Note: the PDK is modified. The flow below ran on IHP SG13G2 with a modified .lib file, in which the cells' delays, pin capacitances and power were randomly rescaled. The results are therefore not those of the original IHP SG13G2. The other PDK files (.lef, .gds, wire RC) are unchanged.

===== src/rtl/stoptimer_pkg.sv =====
// Shared types and default sizing for the start/stop elapsed-cycle timer.
package stoptimer_pkg;
  typedef enum logic {
    ST_STOPPED = 1'b0,
    ST_RUN     = 1'b1
  } state_t;

  localparam int DEFAULT_WIDTH    = 8;
  localparam int DEFAULT_PRESCALE = 1;
endpackage


===== src/rtl/stoptimer_prescaler.sv =====
// Divides counting edges by PRESCALE; the phase persists while disabled.
module stoptimer_prescaler #(
  parameter int PRESCALE = 1
) (
  input  logic clk,
  input  logic rst,
  input  logic i_en,
  output logic o_tick
);
  // A 1-bit counter that stays at 0 covers PRESCALE=1 without a special case.
  localparam int PW = (PRESCALE > 1) ? $clog2(PRESCALE) : 1;
  localparam logic [PW-1:0] LAST = PW'(PRESCALE - 1);

  logic [PW-1:0] r_cnt;
  logic          w_at_last;

  assign w_at_last = (r_cnt == LAST);
  assign o_tick    = i_en && w_at_last;

  always_ff @(posedge clk) begin
    if (rst) begin
      r_cnt <= '0;
    end else if (i_en) begin
      r_cnt <= w_at_last ? '0 : r_cnt + 1'b1;
    end
  end
endmodule


===== src/rtl/stoptimer.sv =====
// Start/stop stopwatch: counts (prescaled) cycles in RUN, holds in STOPPED,
// resumes without clearing, and flags a sticky overflow on wrap.
module stoptimer
  import stoptimer_pkg::*;
#(
  parameter int WIDTH    = DEFAULT_WIDTH,
  parameter int PRESCALE = DEFAULT_PRESCALE
) (
  input  logic             clk,
  input  logic             rst,
  input  logic             start,
  input  logic             stop,
  output logic [WIDTH-1:0] elapsed_time,
  output logic             running,
  output logic             overflow
);
  state_t           r_state;
  state_t           w_state_next;
  logic [WIDTH-1:0] r_count;
  logic             r_overflow;
  logic             w_count_en;
  logic             w_tick;

  always_ff @(posedge clk) begin
    if (rst) begin
      r_state <= ST_STOPPED;
    end else begin
      r_state <= w_state_next;
    end
  end

  // stop dominates start in both states.
  always_comb begin
    w_state_next = r_state;
    case (r_state)
      ST_STOPPED: if (start && !stop) w_state_next = ST_RUN;
      ST_RUN:     if (stop)           w_state_next = ST_STOPPED;
      default:                        w_state_next = ST_STOPPED;
    endcase
  end

  // The edge that enters RUN does not count; the edge carrying stop does not either.
  assign w_count_en = (r_state == ST_RUN) && !stop;

  stoptimer_prescaler #(
    .PRESCALE (PRESCALE)
  ) u_prescaler (
    .clk    (clk),
    .rst    (rst),
    .i_en   (w_count_en),
    .o_tick (w_tick)
  );

  always_ff @(posedge clk) begin
    if (rst) begin
      r_count    <= '0;
      r_overflow <= 1'b0;
    end else if (w_tick) begin
      r_count <= r_count + 1'b1;
      if (&r_count) r_overflow <= 1'b1;
    end
  end

  assign elapsed_time = r_count;
  assign running      = (r_state == ST_RUN);
  assign overflow     = r_overflow;
endmodule


===== config.mk =====
export PLATFORM = ihp-sg13g2
export DESIGN_NAME = stoptimer
export DESIGN_NICKNAME = d
export VERILOG_FILES = /design/src/rtl/stoptimer_pkg.sv /design/src/rtl/stoptimer_prescaler.sv /design/src/rtl/stoptimer.sv
export SDC_FILE = /design/constraint.sdc
export NUM_CORES = 1
export LEC_CHECK = 0
export BUFFER_PORTS_ARGS = -buffer_cell sg13g2_buf_2
export CORE_AREA = 17 17 80 83
export CTS_CLUSTER_SIZE = 7
export DETAILED_ROUTE_END_ITERATION = 8
export DIE_AREA = 0 0 97 100
export GPL_ROUTABILITY_DRIVEN = 0
export LIB_FILES = /design/modified/sg13g2_stdcell_typ_1p20V_25C.lib
export PLACE_DENSITY = 0.39
export SYNTH_ARGS = -nofsm -noshare
export SYNTH_HDL_FRONTEND = slang
export SYNTH_SLANG_ARGS = --single-unit

===== constraint.sdc =====
create_clock -name clk -period 3.58 [get_ports clk]
set_clock_uncertainty 0.15 [all_clocks]
set_input_delay 0.358 -clock clk [delete_from_list [all_inputs] [get_ports clk]]
set_output_delay 0.358 -clock clk [all_outputs]
set_load 0.1 [all_outputs]

===== ihp-sg13g2_excerpts/config.mk =====
# From ihp-sg13g2/config.mk (excerpt)
# A value set with ?= is a default, which the design's own settings replace.
export DONT_USE_CELLS += \
sg13g2_lgcp_1 \
sg13g2_sighold \
sg13g2_slgcp_1 \
sg13g2_dfrbp_2
export CORE_MARGIN ?= 17.5
export PLACE_DENSITY ?= 0.65
export MIN_ROUTING_LAYER    ?= Metal2
export MAX_ROUTING_LAYER    ?= Metal5

===== ihp-sg13g2_excerpts/tech.lef =====
# From ihp-sg13g2/lef/sg13g2_tech.lef (excerpt)
LAYER Metal2
  TYPE ROUTING ;
  DIRECTION VERTICAL ;
  PITCH 0.48 ;
  WIDTH 0.20 ;
END Metal2
LAYER Metal3
  TYPE ROUTING ;
  DIRECTION HORIZONTAL ;
  PITCH 0.42 ;
  WIDTH 0.20 ;
END Metal3
LAYER Metal4
  TYPE ROUTING ;
  DIRECTION VERTICAL ;
  PITCH 0.48 ;
  WIDTH 0.20 ;
END Metal4
LAYER Metal5
  TYPE ROUTING ;
  DIRECTION HORIZONTAL ;
  PITCH 0.42 ;
  WIDTH 0.20 ;
END Metal5
# From ihp-sg13g2/lef/sg13g2_stdcell.lef (excerpt)
SITE CoreSite
  CLASS CORE ;
  SIZE 0.48 BY 3.78 ;
END CoreSite

===== ihp-sg13g2_excerpts/setRC.tcl =====
# From ihp-sg13g2/setRC.tcl (excerpt)
# Resistance in kohm and capacitance in pF, per um of wire. Final timing uses extracted values instead.
set_layer_rc -layer Metal2 -resistance 2.53519E-03 -capacitance 1.69121E-04
set_layer_rc -layer Metal3 -resistance 1.54329E-03 -capacitance 1.82832E-04
set_layer_rc -layer Metal4 -resistance 6.31424E-04 -capacitance 1.66454E-04
set_layer_rc -layer Metal5 -resistance 6.84051E-04 -capacitance 8.57431E-05
set_wire_rc -signal -resistance 2.07259E-03 -capacitance 1.73072E-04
set_wire_rc -clock -resistance 2.48603E-03 -capacitance 1.44812E-04

===== ihp-sg13g2_excerpts/modified/cells.lib =====
/* modified .lib (not the original values) */
/* Excerpt of the modified library that the flow read. It holds, for a selection of cell families,
   the type with the most total area after synthesis (run 1). Some cells of the worst setup path
   after synthesis (run 1) are included. Some of that path's arcs have their delay table, with only
   the index points near the path's slews and loads. Further tables are examples, with their first
   few index points only. Other cells, attributes and tables are omitted. */
/* /design/modified/sg13g2_stdcell_typ_1p20V_25C.lib (modified) */
library (sg13g2_stdcell_typ_1p20V_25C) {
  delay_model : table_lookup;
  capacitive_load_unit (1,pf);
  leakage_power_unit : "1pW";
  time_unit : "1ns";
  voltage_unit : "1V";
  input_threshold_pct_fall : 50;
  input_threshold_pct_rise : 50;
  nom_voltage : 1.2;
  output_threshold_pct_fall : 50;
  output_threshold_pct_rise : 50;
  slew_lower_threshold_pct_fall : 20;
  slew_lower_threshold_pct_rise : 20;
  slew_upper_threshold_pct_fall : 80;
  slew_upper_threshold_pct_rise : 80;
  power_lut_template (POWER_7x7ds1) {
    variable_1 : input_transition_time;
    variable_2 : total_output_net_capacitance;
  }
  lu_table_template (TIMING_DELAY_7x7ds1) {
    variable_1 : input_net_transition;
    variable_2 : total_output_net_capacitance;
  }
  power_lut_template (passive_POWER_7x1ds1) {
    variable_1 : input_transition_time;
  }
  cell (sg13g2_a21oi_1) {
    area : 9.072;
    cell_leakage_power : 122.49;
    pin (Y) {
      direction : "output";
      function : "!((A1*A2)+B1)";
      timing () {
        related_pin : "A2";
        timing_sense : negative_unate;
        timing_type : combinational;
        cell_rise (TIMING_DELAY_7x7ds1) {
          index_1 ("0.0966, 0.174");
          index_2 ("0.001, 0.0234, 0.039");
          values ( \
            "0.103074, 0.27235, 0.384555", \
            "0.124169, 0.30687, 0.420155" \
          );
        }
      }
    }
    pin (A1) {
      direction : "input";
      capacitance : 0.00373726;
    }
    pin (A2) {
      direction : "input";
      capacitance : 0.00378137;
    }
    pin (B1) {
      direction : "input";
      capacitance : 0.00356908;
    }
  }
  cell (sg13g2_and2_1) {
    area : 9.072;
    cell_leakage_power : 143.114;
    pin (X) {
      direction : "output";
      function : "(A*B)";
      timing () {
        related_pin : "A";
        timing_sense : positive_unate;
        timing_type : combinational;
        cell_rise (TIMING_DELAY_7x7ds1) {
          index_1 ("0.0186, 0.0966");
          index_2 ("0.001, 0.0234, 0.039");
          values ( \
            "0.0954684, 0.194518, 0.25745", \
            "0.141822, 0.242273, 0.305096" \
          );
        }
      }
    }
    pin (A) {
      direction : "input";
      capacitance : 0.00272054;
    }
    pin (B) {
      direction : "input";
      capacitance : 0.00271365;
    }
  }
  cell (sg13g2_buf_1) {
    area : 7.2576;
    cell_leakage_power : 116.936;
    pin (X) {
      direction : "output";
      function : "A";
      timing () {
        related_pin : "A";
        timing_sense : positive_unate;
        timing_type : combinational;
        cell_rise (TIMING_DELAY_7x7ds1) {
          index_1 ("0.0186, 0.0966");
          index_2 ("0.001, 0.0234, 0.039");
          values ( \
            "0.0442338, 0.10263, 0.141413", \
            "0.0738471, 0.132813, 0.171659" \
          );
        }
      }
    }
    pin (A) {
      direction : "input";
      capacitance : 0.00217285;
    }
  }
  cell (sg13g2_dfrbpq_1) {
    area : 48.9888;
    cell_leakage_power : 474.78;
    pin (Q) {
      direction : "output";
      function : "IQ";
      timing () {
        related_pin : "CLK";
        timing_sense : non_unate;
        timing_type : rising_edge;
        cell_rise (TIMING_DELAY_7x7ds1) {
          index_1 ("0.0186, 0.0966");
          index_2 ("0.108, 0.18");
          values ( \
            "0.406093, 0.58336", \
            "0.439898, 0.617278" \
          );
        }
      }
    }
    pin (CLK) {
      direction : "input";
      capacitance : 0.00285277;
      internal_power () {
        rise_power (passive_POWER_7x1ds1) {
          index_1 ("0.0186, 0.0966, 0.174");
          values ( \
            "0.012041, 0.0116199, 0.0116487" \
          );
        }
      }
    }
    pin (D) {
      direction : "input";
      capacitance : 0.00146221;
    }
    pin (RESET_B) {
      direction : "input";
      capacitance : 0.00523926;
    }
    ff (IQ,IQN) {
      clear : "RESET_B'";
      clocked_on : "CLK";
      next_state : "D";
    }
  }
  cell (sg13g2_inv_1) {
    area : 5.4432;
    cell_leakage_power : 56.0728;
    pin (Y) {
      direction : "output";
      function : "!(A)";
      timing () {
        related_pin : "A";
        timing_sense : negative_unate;
        timing_type : combinational;
        cell_rise (TIMING_DELAY_7x7ds1) {
          index_1 ("0.0186, 0.0966, 0.174");
          index_2 ("0.001, 0.0234, 0.039");
          values ( \
            "0.0318753, 0.13159, 0.198612", \
            "0.0617418, 0.197437, 0.26713", \
            "0.0766619, 0.249597, 0.327417" \
          );
        }
      }
    }
    pin (A) {
      direction : "input";
      capacitance : 0.00421515;
    }
  }
  cell (sg13g2_nand3_1) {
    area : 9.072;
    pin (Y) {
      direction : "output";
      function : "!(A*B*C)";
      timing () {
        related_pin : "C";
        timing_sense : negative_unate;
        timing_type : combinational;
        cell_fall (TIMING_DELAY_7x7ds1) {
          index_1 ("0.174, 0.3294");
          index_2 ("0.001, 0.0234");
          values ( \
            "0.141842, 0.35526", \
            "0.175014, 0.419509" \
          );
        }
      }
    }
    pin (A) {
      direction : "input";
      capacitance : 0.00282217;
    }
    pin (B) {
      direction : "input";
      capacitance : 0.0029493;
    }
    pin (C) {
      direction : "input";
      capacitance : 0.00291959;
    }
  }
  cell (sg13g2_nand3b_1) {
    area : 12.7008;
    pin (Y) {
      direction : "output";
      function : "!(!A_N*B*C)";
      timing () {
        related_pin : "B";
        timing_sense : negative_unate;
        timing_type : combinational;
        cell_fall (TIMING_DELAY_7x7ds1) {
          index_1 ("0.3294, 0.6408, 1.263");
          index_2 ("0.001, 0.0234");
          values ( \
            "0.172228, 0.441222", \
            "0.218302, 0.564562", \
            "0.285011, 0.749392" \
          );
        }
      }
    }
    pin (A_N) {
      direction : "input";
      capacitance : 0.00217811;
    }
    pin (B) {
      direction : "input";
      capacitance : 0.00291363;
    }
    pin (C) {
      direction : "input";
      capacitance : 0.00293004;
    }
  }
  cell (sg13g2_nand4_1) {
    area : 10.8864;
    cell_leakage_power : 83.3303;
    pin (Y) {
      direction : "output";
      function : "!(A*B*C*D)";
    }
    pin (A) {
      direction : "input";
      capacitance : 0.00281361;
    }
    pin (B) {
      direction : "input";
      capacitance : 0.00295013;
    }
    pin (C) {
      direction : "input";
      capacitance : 0.00296849;
    }
    pin (D) {
      direction : "input";
      capacitance : 0.00293935;
    }
  }
  cell (sg13g2_nor2_1) {
    area : 7.2576;
    cell_leakage_power : 71.3142;
    pin (Y) {
      direction : "output";
      function : "!(A+B)";
      internal_power () {
        related_pin : "B";
        rise_power (POWER_7x7ds1) {
          index_1 ("0.0186, 0.0966, 0.174");
          index_2 ("0.001, 0.0234, 0.039");
          values ( \
            "0.00165321, 0.00196243, 0.00196429", \
            "0.00159147, 0.00177497, 0.00180125", \
            "0.00170552, 0.0017586, 0.00177269" \
          );
        }
      }
    }
    pin (A) {
      direction : "input";
      capacitance : 0.00392248;
    }
    pin (B) {
      direction : "input";
      capacitance : 0.00376559;
    }
  }
  cell (sg13g2_nor3_2) {
    area : 16.3296;
    pin (Y) {
      direction : "output";
      function : "!(A+B+C)";
      timing () {
        related_pin : "B";
        timing_sense : negative_unate;
        timing_type : combinational;
        cell_rise (TIMING_DELAY_7x7ds1) {
          index_1 ("0.174, 0.3294, 0.6408, 1.263");
          index_2 ("0.001, 0.0468, 0.078");
          values ( \
            "0.162974, 0.50974, 0.726486", \
            "0.191253, 0.588241, 0.810291", \
            "0.226807, 0.720749, 0.965456", \
            "0.280812, 0.918125, 1.21098" \
          );
        }
      }
    }
    pin (A) {
      direction : "input";
      capacitance : 0.00743;
    }
    pin (B) {
      direction : "input";
      capacitance : 0.00741982;
    }
    pin (C) {
      direction : "input";
      capacitance : 0.00718769;
    }
  }
  cell (sg13g2_o21ai_1) {
    area : 9.072;
    cell_leakage_power : 96.2464;
    pin (Y) {
      direction : "output";
      function : "!((A1+A2)*B1)";
      timing () {
        related_pin : "A1";
        timing_sense : negative_unate;
        timing_type : combinational;
        cell_rise (TIMING_DELAY_7x7ds1) {
          index_1 ("0.0186, 0.0966");
          index_2 ("0.001, 0.0234");
          values ( \
            "0.0688467, 0.230336", \
            "0.0982087, 0.263713" \
          );
        }
      }
    }
    pin (A1) {
      direction : "input";
      capacitance : 0.00401214;
    }
    pin (A2) {
      direction : "input";
      capacitance : 0.00397531;
    }
    pin (B1) {
      direction : "input";
      capacitance : 0.00381946;
    }
  }
  cell (sg13g2_or3_2) {
    area : 14.5152;
    cell_leakage_power : 243.651;
    pin (X) {
      direction : "output";
      function : "(A+B+C)";
      timing () {
        related_pin : "A";
        timing_sense : positive_unate;
        timing_type : combinational;
        cell_rise (TIMING_DELAY_7x7ds1) {
          index_1 ("0.0186, 0.0966");
          index_2 ("0.001, 0.0468");
          values ( \
            "0.0886178, 0.17627", \
            "0.140712, 0.229205" \
          );
        }
      }
    }
    pin (A) {
      direction : "input";
      capacitance : 0.00320626;
    }
    pin (B) {
      direction : "input";
      capacitance : 0.00312671;
    }
    pin (C) {
      direction : "input";
      capacitance : 0.00297192;
    }
  }
  cell (sg13g2_tiehi) {
    area : 7.2576;
    cell_leakage_power : 56.3241;
    pin (L_HI) {
      direction : "output";
      function : "1";
    }
  }
  cell (sg13g2_xnor2_1) {
    area : 14.5152;
    cell_leakage_power : 163.604;
    pin (Y) {
      direction : "output";
      function : "!(A^B)";
      timing () {
        related_pin : "A";
        timing_sense : non_unate;
        timing_type : combinational;
        cell_rise (TIMING_DELAY_7x7ds1) {
          index_1 ("0.0186, 0.0966");
          index_2 ("0.001, 0.0234");
          values ( \
            "0.0473246, 0.162181", \
            "0.0712859, 0.190167" \
          );
        }
      }
      internal_power () {
        related_pin : "B";
        rise_power (POWER_7x7ds1) {
          index_1 ("0.0186, 0.0966");
          index_2 ("0.001, 0.0234");
          values ( \
            "0.0104206, 0.0103773", \
            "0.00997889, 0.0101854" \
          );
        }
      }
    }
    pin (A) {
      direction : "input";
      capacitance : 0.00590288;
    }
    pin (B) {
      direction : "input";
      capacitance : 0.00534273;
    }
  }
}

(results with the modified .lib)
# The excerpt's cells in the synthesized netlist (run 1)

Instances and area:

| library cell    | number | area (um^2) |
|---|---|---|
| dfrbpq_1        | 10     | 489.9 |
| xnor2_1         | 5      | 72.6 |
| nor2_1          | 9      | 65.3 |
| nand4_1         | 2      | 21.8 |
| a21oi_1         | 2      | 18.1 |
| nand3_1         | 2      | 18.1 |
| inv_1           | 3      | 16.3 |
| nor3_2          | 1      | 16.3 |
| or3_2           | 1      | 14.5 |
| nand3b_1        | 1      | 12.7 |
| and2_1          | 1      | 9.1 |
| o21ai_1         | 1      | 9.1 |
| buf_1           | 1      | 7.3 |
| tiehi           | 1      | 7.3 |
| other types (5) | 6      | 65.3 |
| all cells       | 46     | 843.7 |

# Slew, load and delay along the worst setup path after synthesis (run 1)

OpenSTA, ideal clock, no wires.

Path kind: register to register
Clock arrival at the launching flip-flop: 0.0000 ns

Arc by arc:

| library cell | arc      | edge in and out | slew at the input (ns) | fanout | load capacitance (pF) | arc delay (ns) |
|---|---|---|---|---|---|---|
| dfrbpq_1     | CLK to Q | rise to rise    | 0.0000                 | 4      | 0.1099                | 0.4026 |
| nand3b_1     | B to Y   | rise to fall    | 0.4003                 | 4      | 0.0202                | 0.4287 |
| nor3_2       | B to Y   | fall to rise    | 0.3321                 | 2      | 0.0084                | 0.2559 |
| nand3_1      | C to Y   | rise to fall    | 0.1991                 | 1      | 0.0037                | 0.1738 |
| a21oi_1      | A2 to Y  | fall to rise    | 0.1610                 | 1      | 0.0014                | 0.1243 |

Arrival: 1.3853 ns
Data required time: 3.3129 ns
Setup slack: 1.9276 ns

(results with the modified .lib)
==> results of run 1 <==
==> worst register-to-register path, stage by stage, from the launching register on <==
cell      delay, ns
dfrbpq_1       0.20
nor2b_1        0.29
nand3_1        0.29
or3_2          0.27
a21oi_1        0.09
==> final cells by class <==
class | count | area [µm²] | area share [%]
Clock buffer | 3 | 27.22 | 2.582
Tie cell | 10 | 72.58 | 6.885
Sequential cell | 10 | 489.9 | 46.47
Timing Repair Buffer | 14 | 125.2 | 11.88
Multi-Input combinational cell | 31 | 323.0 | 30.64
Inverter | 3 | 16.33 | 1.549
==> cells in the mapped netlist, drive strengths merged <==
master   n  share of area (%)
inv      3                1.9
nor2     9                7.7
a21oi    2                2.2
nor4     1                1.3
nand4    2                2.6
nand2    1               0.86
dfrbpq  10                 58
tiehi    1               0.86
o21ai    1                1.1
nor3     2                3.0
nand3b   1                1.5
nor2b    1                1.1
xnor2    5                8.6
nand3    2                2.2
and2     1                1.1
xor2     2                3.4
buf      1               0.86
or3      1                1.7
==> flip-flops by register name (all words and copies together) (netlist names) <==
name,count
running,1
elapsed_time,8
overflow,1
==> per-layer routing <==
layer   vias up  wire length [µm]  GRT usage, %
Metal3        4               693         3.874
Metal1      199                 -             -
Metal2      141               729         5.967
Metal4        0                12             0
Metal5        -                 0             0
==> power breakdown <==
group,switching [mW],internal [mW]
Clock,0.0231,0.0187
Sequential,0.000675,0.165
Combinational,0.00722,0.00259
Total,0.0310,0.186
==> stage by stage <==
stage / instance area, µm² / total power [mW]
after floorplan: 909.0 / 0.1752
after global placement: 1027 / 0.1783
after detailed placement: 1027 / 0.1783
after CTS: 1054 / 0.2212
after global routing: 1054 / 0.2277
final: 1054 / 0.2177
==> cell families (layout without fill, tap and decap cells) <==
| group | count (synthesis) | after routing | synth area share (%) |
|---|---|---|---|
| other | 1 | 10 | 0.8602 |
| flip-flops | 10 | 10 | 58.06 |
| XOR/XNOR | 7 | 7 | 12.04 |
| AO/OA/AOI/OAI | 3 | 3 | 3.226 |
| AND/OR/NAND/NOR | 21 | 21 | 23.01 |
| buffers and inverters | 4 | 20 | 2.796 |
==> worst max path at each step <==
stage                     slack (ns)  depth (start not counted)               to
after floorplan                 1.93                          4         overflow
after global placement          1.99                          5  elapsed_time[7]
after detailed placement        1.99                          5  elapsed_time[7]
after CTS                       2.16                          5  elapsed_time[7]
after global routing            2.03                          4  elapsed_time[5]
final                           2.15                          5         overflow
==> impl_metrics.json, run 1 <==
{
  "drv_slew": 0,
  "status": "completed",
  "drtAntennaViolNets": 0,
  "path_cells": "buf_2 > nand3b_1 > nor3_2 > nand3_1 > a21oi_1",
  "r2r-start": "running",
  "cts_setup_buffers": 0,
  "initial_core_util_pct": 22.36,
  "routedWlPerCell_um": 20.21,
  "final_cell_mix": "buf_2 (16), dfrbpq_1 (10), tiehi (10)",
  "grt_max_degree": 7,
  "worst_slack_ns": 2.153,
  "critical_path.max_stage_delay_ns": 0.31,
  "timing.hold.ws_ns": 0.1692,
  "hold_path_startpoint": "overflow",
  "r2r_end": "elapsed_time[5]",
  "vias_per_cell": 4.845,
  "numCtsBuffers": 3,
  "pre_cts_ws_ns": 1.993,
  "cts_buffer_depth": 2,
  "post-route-drc-count": 0,
  "core_area_mm2": 0.003774,
  "hold_path.class": "reg2reg",
  "syn-cell-area_um2": 843.7,
  "dr.first_iter.drc_count": 9,
  "ios": 14,
  "taps": 0,
  "critPathTopFamily": "simple AND/OR/NAND/NOR gates",
  "finalSetupTns_ns": 0,
  "hold_violations": 0,
  "instances_no_fill": 71,
  "synth_area_per_cell_um2": 18.34,
  "ys_seq_elements": 10,
  "synth.yosys.seq_area_share_pct": 58.06,
  "cts.sinks": 10,
  "final_nets": 77,
  "crit_path_start": "stop",
  "drive_above_1_share_pct": 25.35,
  "drv_fanout": 0,
  "grt_pass1_wl_um": 2260,
  "worstHoldPathCells": 2,
  "insertion_delay_ns": 0.14,
  "worstRegToRegCells": 4,
  "worstPathBufferInverterCount": 1,
  "worstPathArrival_ns": 1.31,
  "finalCritPeriodShare_pct": 39.86,
  "cts_tree": "done",
  "row_count": 16,
  "p_leak_nw": 165.0,
  "final_util_pct": 27.93,
  "r2r_slack_ns": 2.19,
  "wl_um": 1435,
  "slowest_stage": "nand3b_1",
  "syn2layout_area_growth_pct": 24.95,
  "dpl.cell_count": 68,
  "maxCapViolations": 0,
  "worstMarginPinSlew_ns": 0.3091,
  "fp.dieH_um": 100,
  "post-route-min-period_ns": 1.427,
  "root_buffer": "buf_2",
  "setup_viol": 0,
  "antenna_found_initial": 0,
  "rsz0062_at_grt": "no",
  "cp-end-kind": "flip-flop",
  "cts_resized": 0,
  "syn_inst": 46,
  "critPathMaxFanout": 4,
  "track_usage_pct": 2.385,
  "dr.pass1.iters": 4,
  "powerDensity_mw_per_mm2": 206.5,
  "cp-start-kind": "primary input",
  "crit_required_ns": 3.46,
  "clock.fmax_mhz": 700.7,
  "die_area_mm2": 0.009700,
  "clkTransAtPathRegs_ns": 0.05,
  "dpl.hpwl_um": 1151,
  "num_vias": 344,
  "critPathKind": "in2reg",
  "gr-total-overflow": 0,
  "vdd_drop_max_v": 0.0008352,
  "die_w_um": 97,
  "holdPathEnd": "overflow",
  "yosys_warnings": 1,
  "grt_pass1_vias": 368,
  "port-buffer-count": 13,
  "layout.cells.most_common": "buf_2",
  "cts_max_level": 1,
  "antenna_cells": 0,
  "ctsHoldBuffers": 0,
  "slew_headroom_pct": 87.67,
  "ys_types": 19,
  "num-fill-cells": 270
}
No activity file was read; power rests on OpenSTA's default activity.
==> run 2: changes to the inputs <==
PLACE_DENSITY = 0.41   (was 0.39)
clock period = 1.31 ns   (was 3.58 ns; I/O delays follow)
(results with the modified .lib)
==> impl_metrics.json, run 2 (synthesis results as in run 1) <==
{
  "wl_um": 1535,
  "powerDensity_mw_per_mm2": 541.5,
  "timing.hold.ws_ns": 0.09608,
  "ios": 14,
  "dpl.cell_count": 71,
  "drv_fanout": 0,
  "worstPathArrival_ns": 1.07,
  "root_buffer": "buf_2",
  "p_leak_nw": 159.0,
  "cts_resized": 0,
  "die_area_mm2": 0.009700,
  "cp-start-kind": "flip-flop",
  "clock.fmax_mhz": 843.2,
  "numCtsBuffers": 3,
  "slew_headroom_pct": 89.63,
  "die_w_um": 97,
  "final_nets": 83,
  "worst_slack_ns": 0.1240,
  "insertion_delay_ns": 0.14,
  "drv_slew": 0,
  "finalCritPeriodShare_pct": 90.54,
  "hold_path.class": "in2reg",
  "hold_violations": 0,
  "antenna_found_initial": 0,
  "pre_cts_ws_ns": 0.06456,
  "num_vias": 358,
  "worstMarginPinSlew_ns": 0.2601,
  "row_count": 16,
  "crit_required_ns": 1.19,
  "drtAntennaViolNets": 0,
  "cts_tree": "done",
  "setup_viol": 0,
  "maxCapViolations": 0,
  "instances_no_fill": 78,
  "syn2layout_area_growth_pct": 35.48,
  "cts.sinks": 10,
  "gr-total-overflow": 0,
  "finalSetupTns_ns": 0,
  "antenna_cells": 0,
  "vdd_drop_max_v": 0.002631,
  "vias_per_cell": 4.590,
  "core_area_mm2": 0.003774,
  "critPathMaxFanout": 4,
  "dr.pass1.iters": 2,
  "drive_above_1_share_pct": 35.90,
  "fp.dieH_um": 100,
  "routedWlPerCell_um": 19.68,
  "initial_core_util_pct": 22.36,
  "layout.cells.most_common": "buf_2",
  "largest_reg_flops": 8,
  "grt_pass1_vias": 398,
  "taps": 0,
  "p_total_uw": 619.0,
  "critPathKind": "reg2reg",
  "cp-end-kind": "flip-flop",
  "cts_buffer_depth": 2,
  "grt_max_degree": 7,
  "rsz0062_at_grt": "no",
  "status": "completed",
  "dr.first_iter.drc_count": 16,
  "dpl.hpwl_um": 1199,
  "grt_pass1_wl_um": 2512,
  "post-route-min-period_ns": 1.186,
  "post-route-drc-count": 0,
  "cts_max_level": 1,
  "port-buffer-count": 13,
  "final_cell_mix": "buf_2 (17), tiehi (10), nor2_1 (9)",
  "clkTransAtPathRegs_ns": 0.06,
  "track_usage_pct": 2.518
}
run 2: critical path: stages, from the launching register on:
cell,delay (ns)
dfrbpq_2,0.19
nand4_1,0.18
buf_1,0.11
nor3_2,0.16
nand3_1,0.15
a21oi_1,0.12
run 2: routing by layer:
metal / routed length (µm) / vias to the layer above / track usage [%]
Metal5: 0 / - / 0
Metal4: 0 / 0 / 0
Metal3: 649 / 0 / 3.722
Metal2: 886 / 146 / 6.819
Metal1: - / 212 / -
run 2: stage by stage:
step / utilization (%) / area (µm²)
4_1_cts: 30.05 / 1134
2_1_floorplan: - / 927.2
6_report: 30.29 / 1143
5_1_grt: 30.29 / 1143
3_5_place_dp: 28.27 / 1067
3_3_place_gp: 28.27 / 1067
run 2: path summary, 6_finish.rpt:
check             startpoint  endpoint  slack (ns)  cells past startpoint
max          elapsed_time[4]  overflow        0.12                      5
min                    start   running         0.1                      3
max reg2reg  elapsed_time[4]  overflow        0.12                      5
min reg2reg         overflow  overflow        0.17                      2
run 2: area by class of cell:
class	instances	area (µm²)
multi-input combinational	31	326.6
fill	276	2631
timing repair buffer	20	188.7
tie	10	72.58
inverter	3	18.14
sequential	10	502.6
clock buffer	4	34.47
run 2: where the power goes:
group / total, mW / internal (mW) / switching (mW)
clock: 0.134 / 0.0609 / 0.0725
sequential: 0.454 / 0.452 / 0.00179
combinational: 0.0315 / 0.0111 / 0.0204
total: 0.619 / 0.524 / 0.0946
run 2: timing repair:
item	CTS	global route
setup buffers	0	1
endpoints found under the hold margin	5	0
endpoints found under the setup margin	0	2
hold buffers	2	0
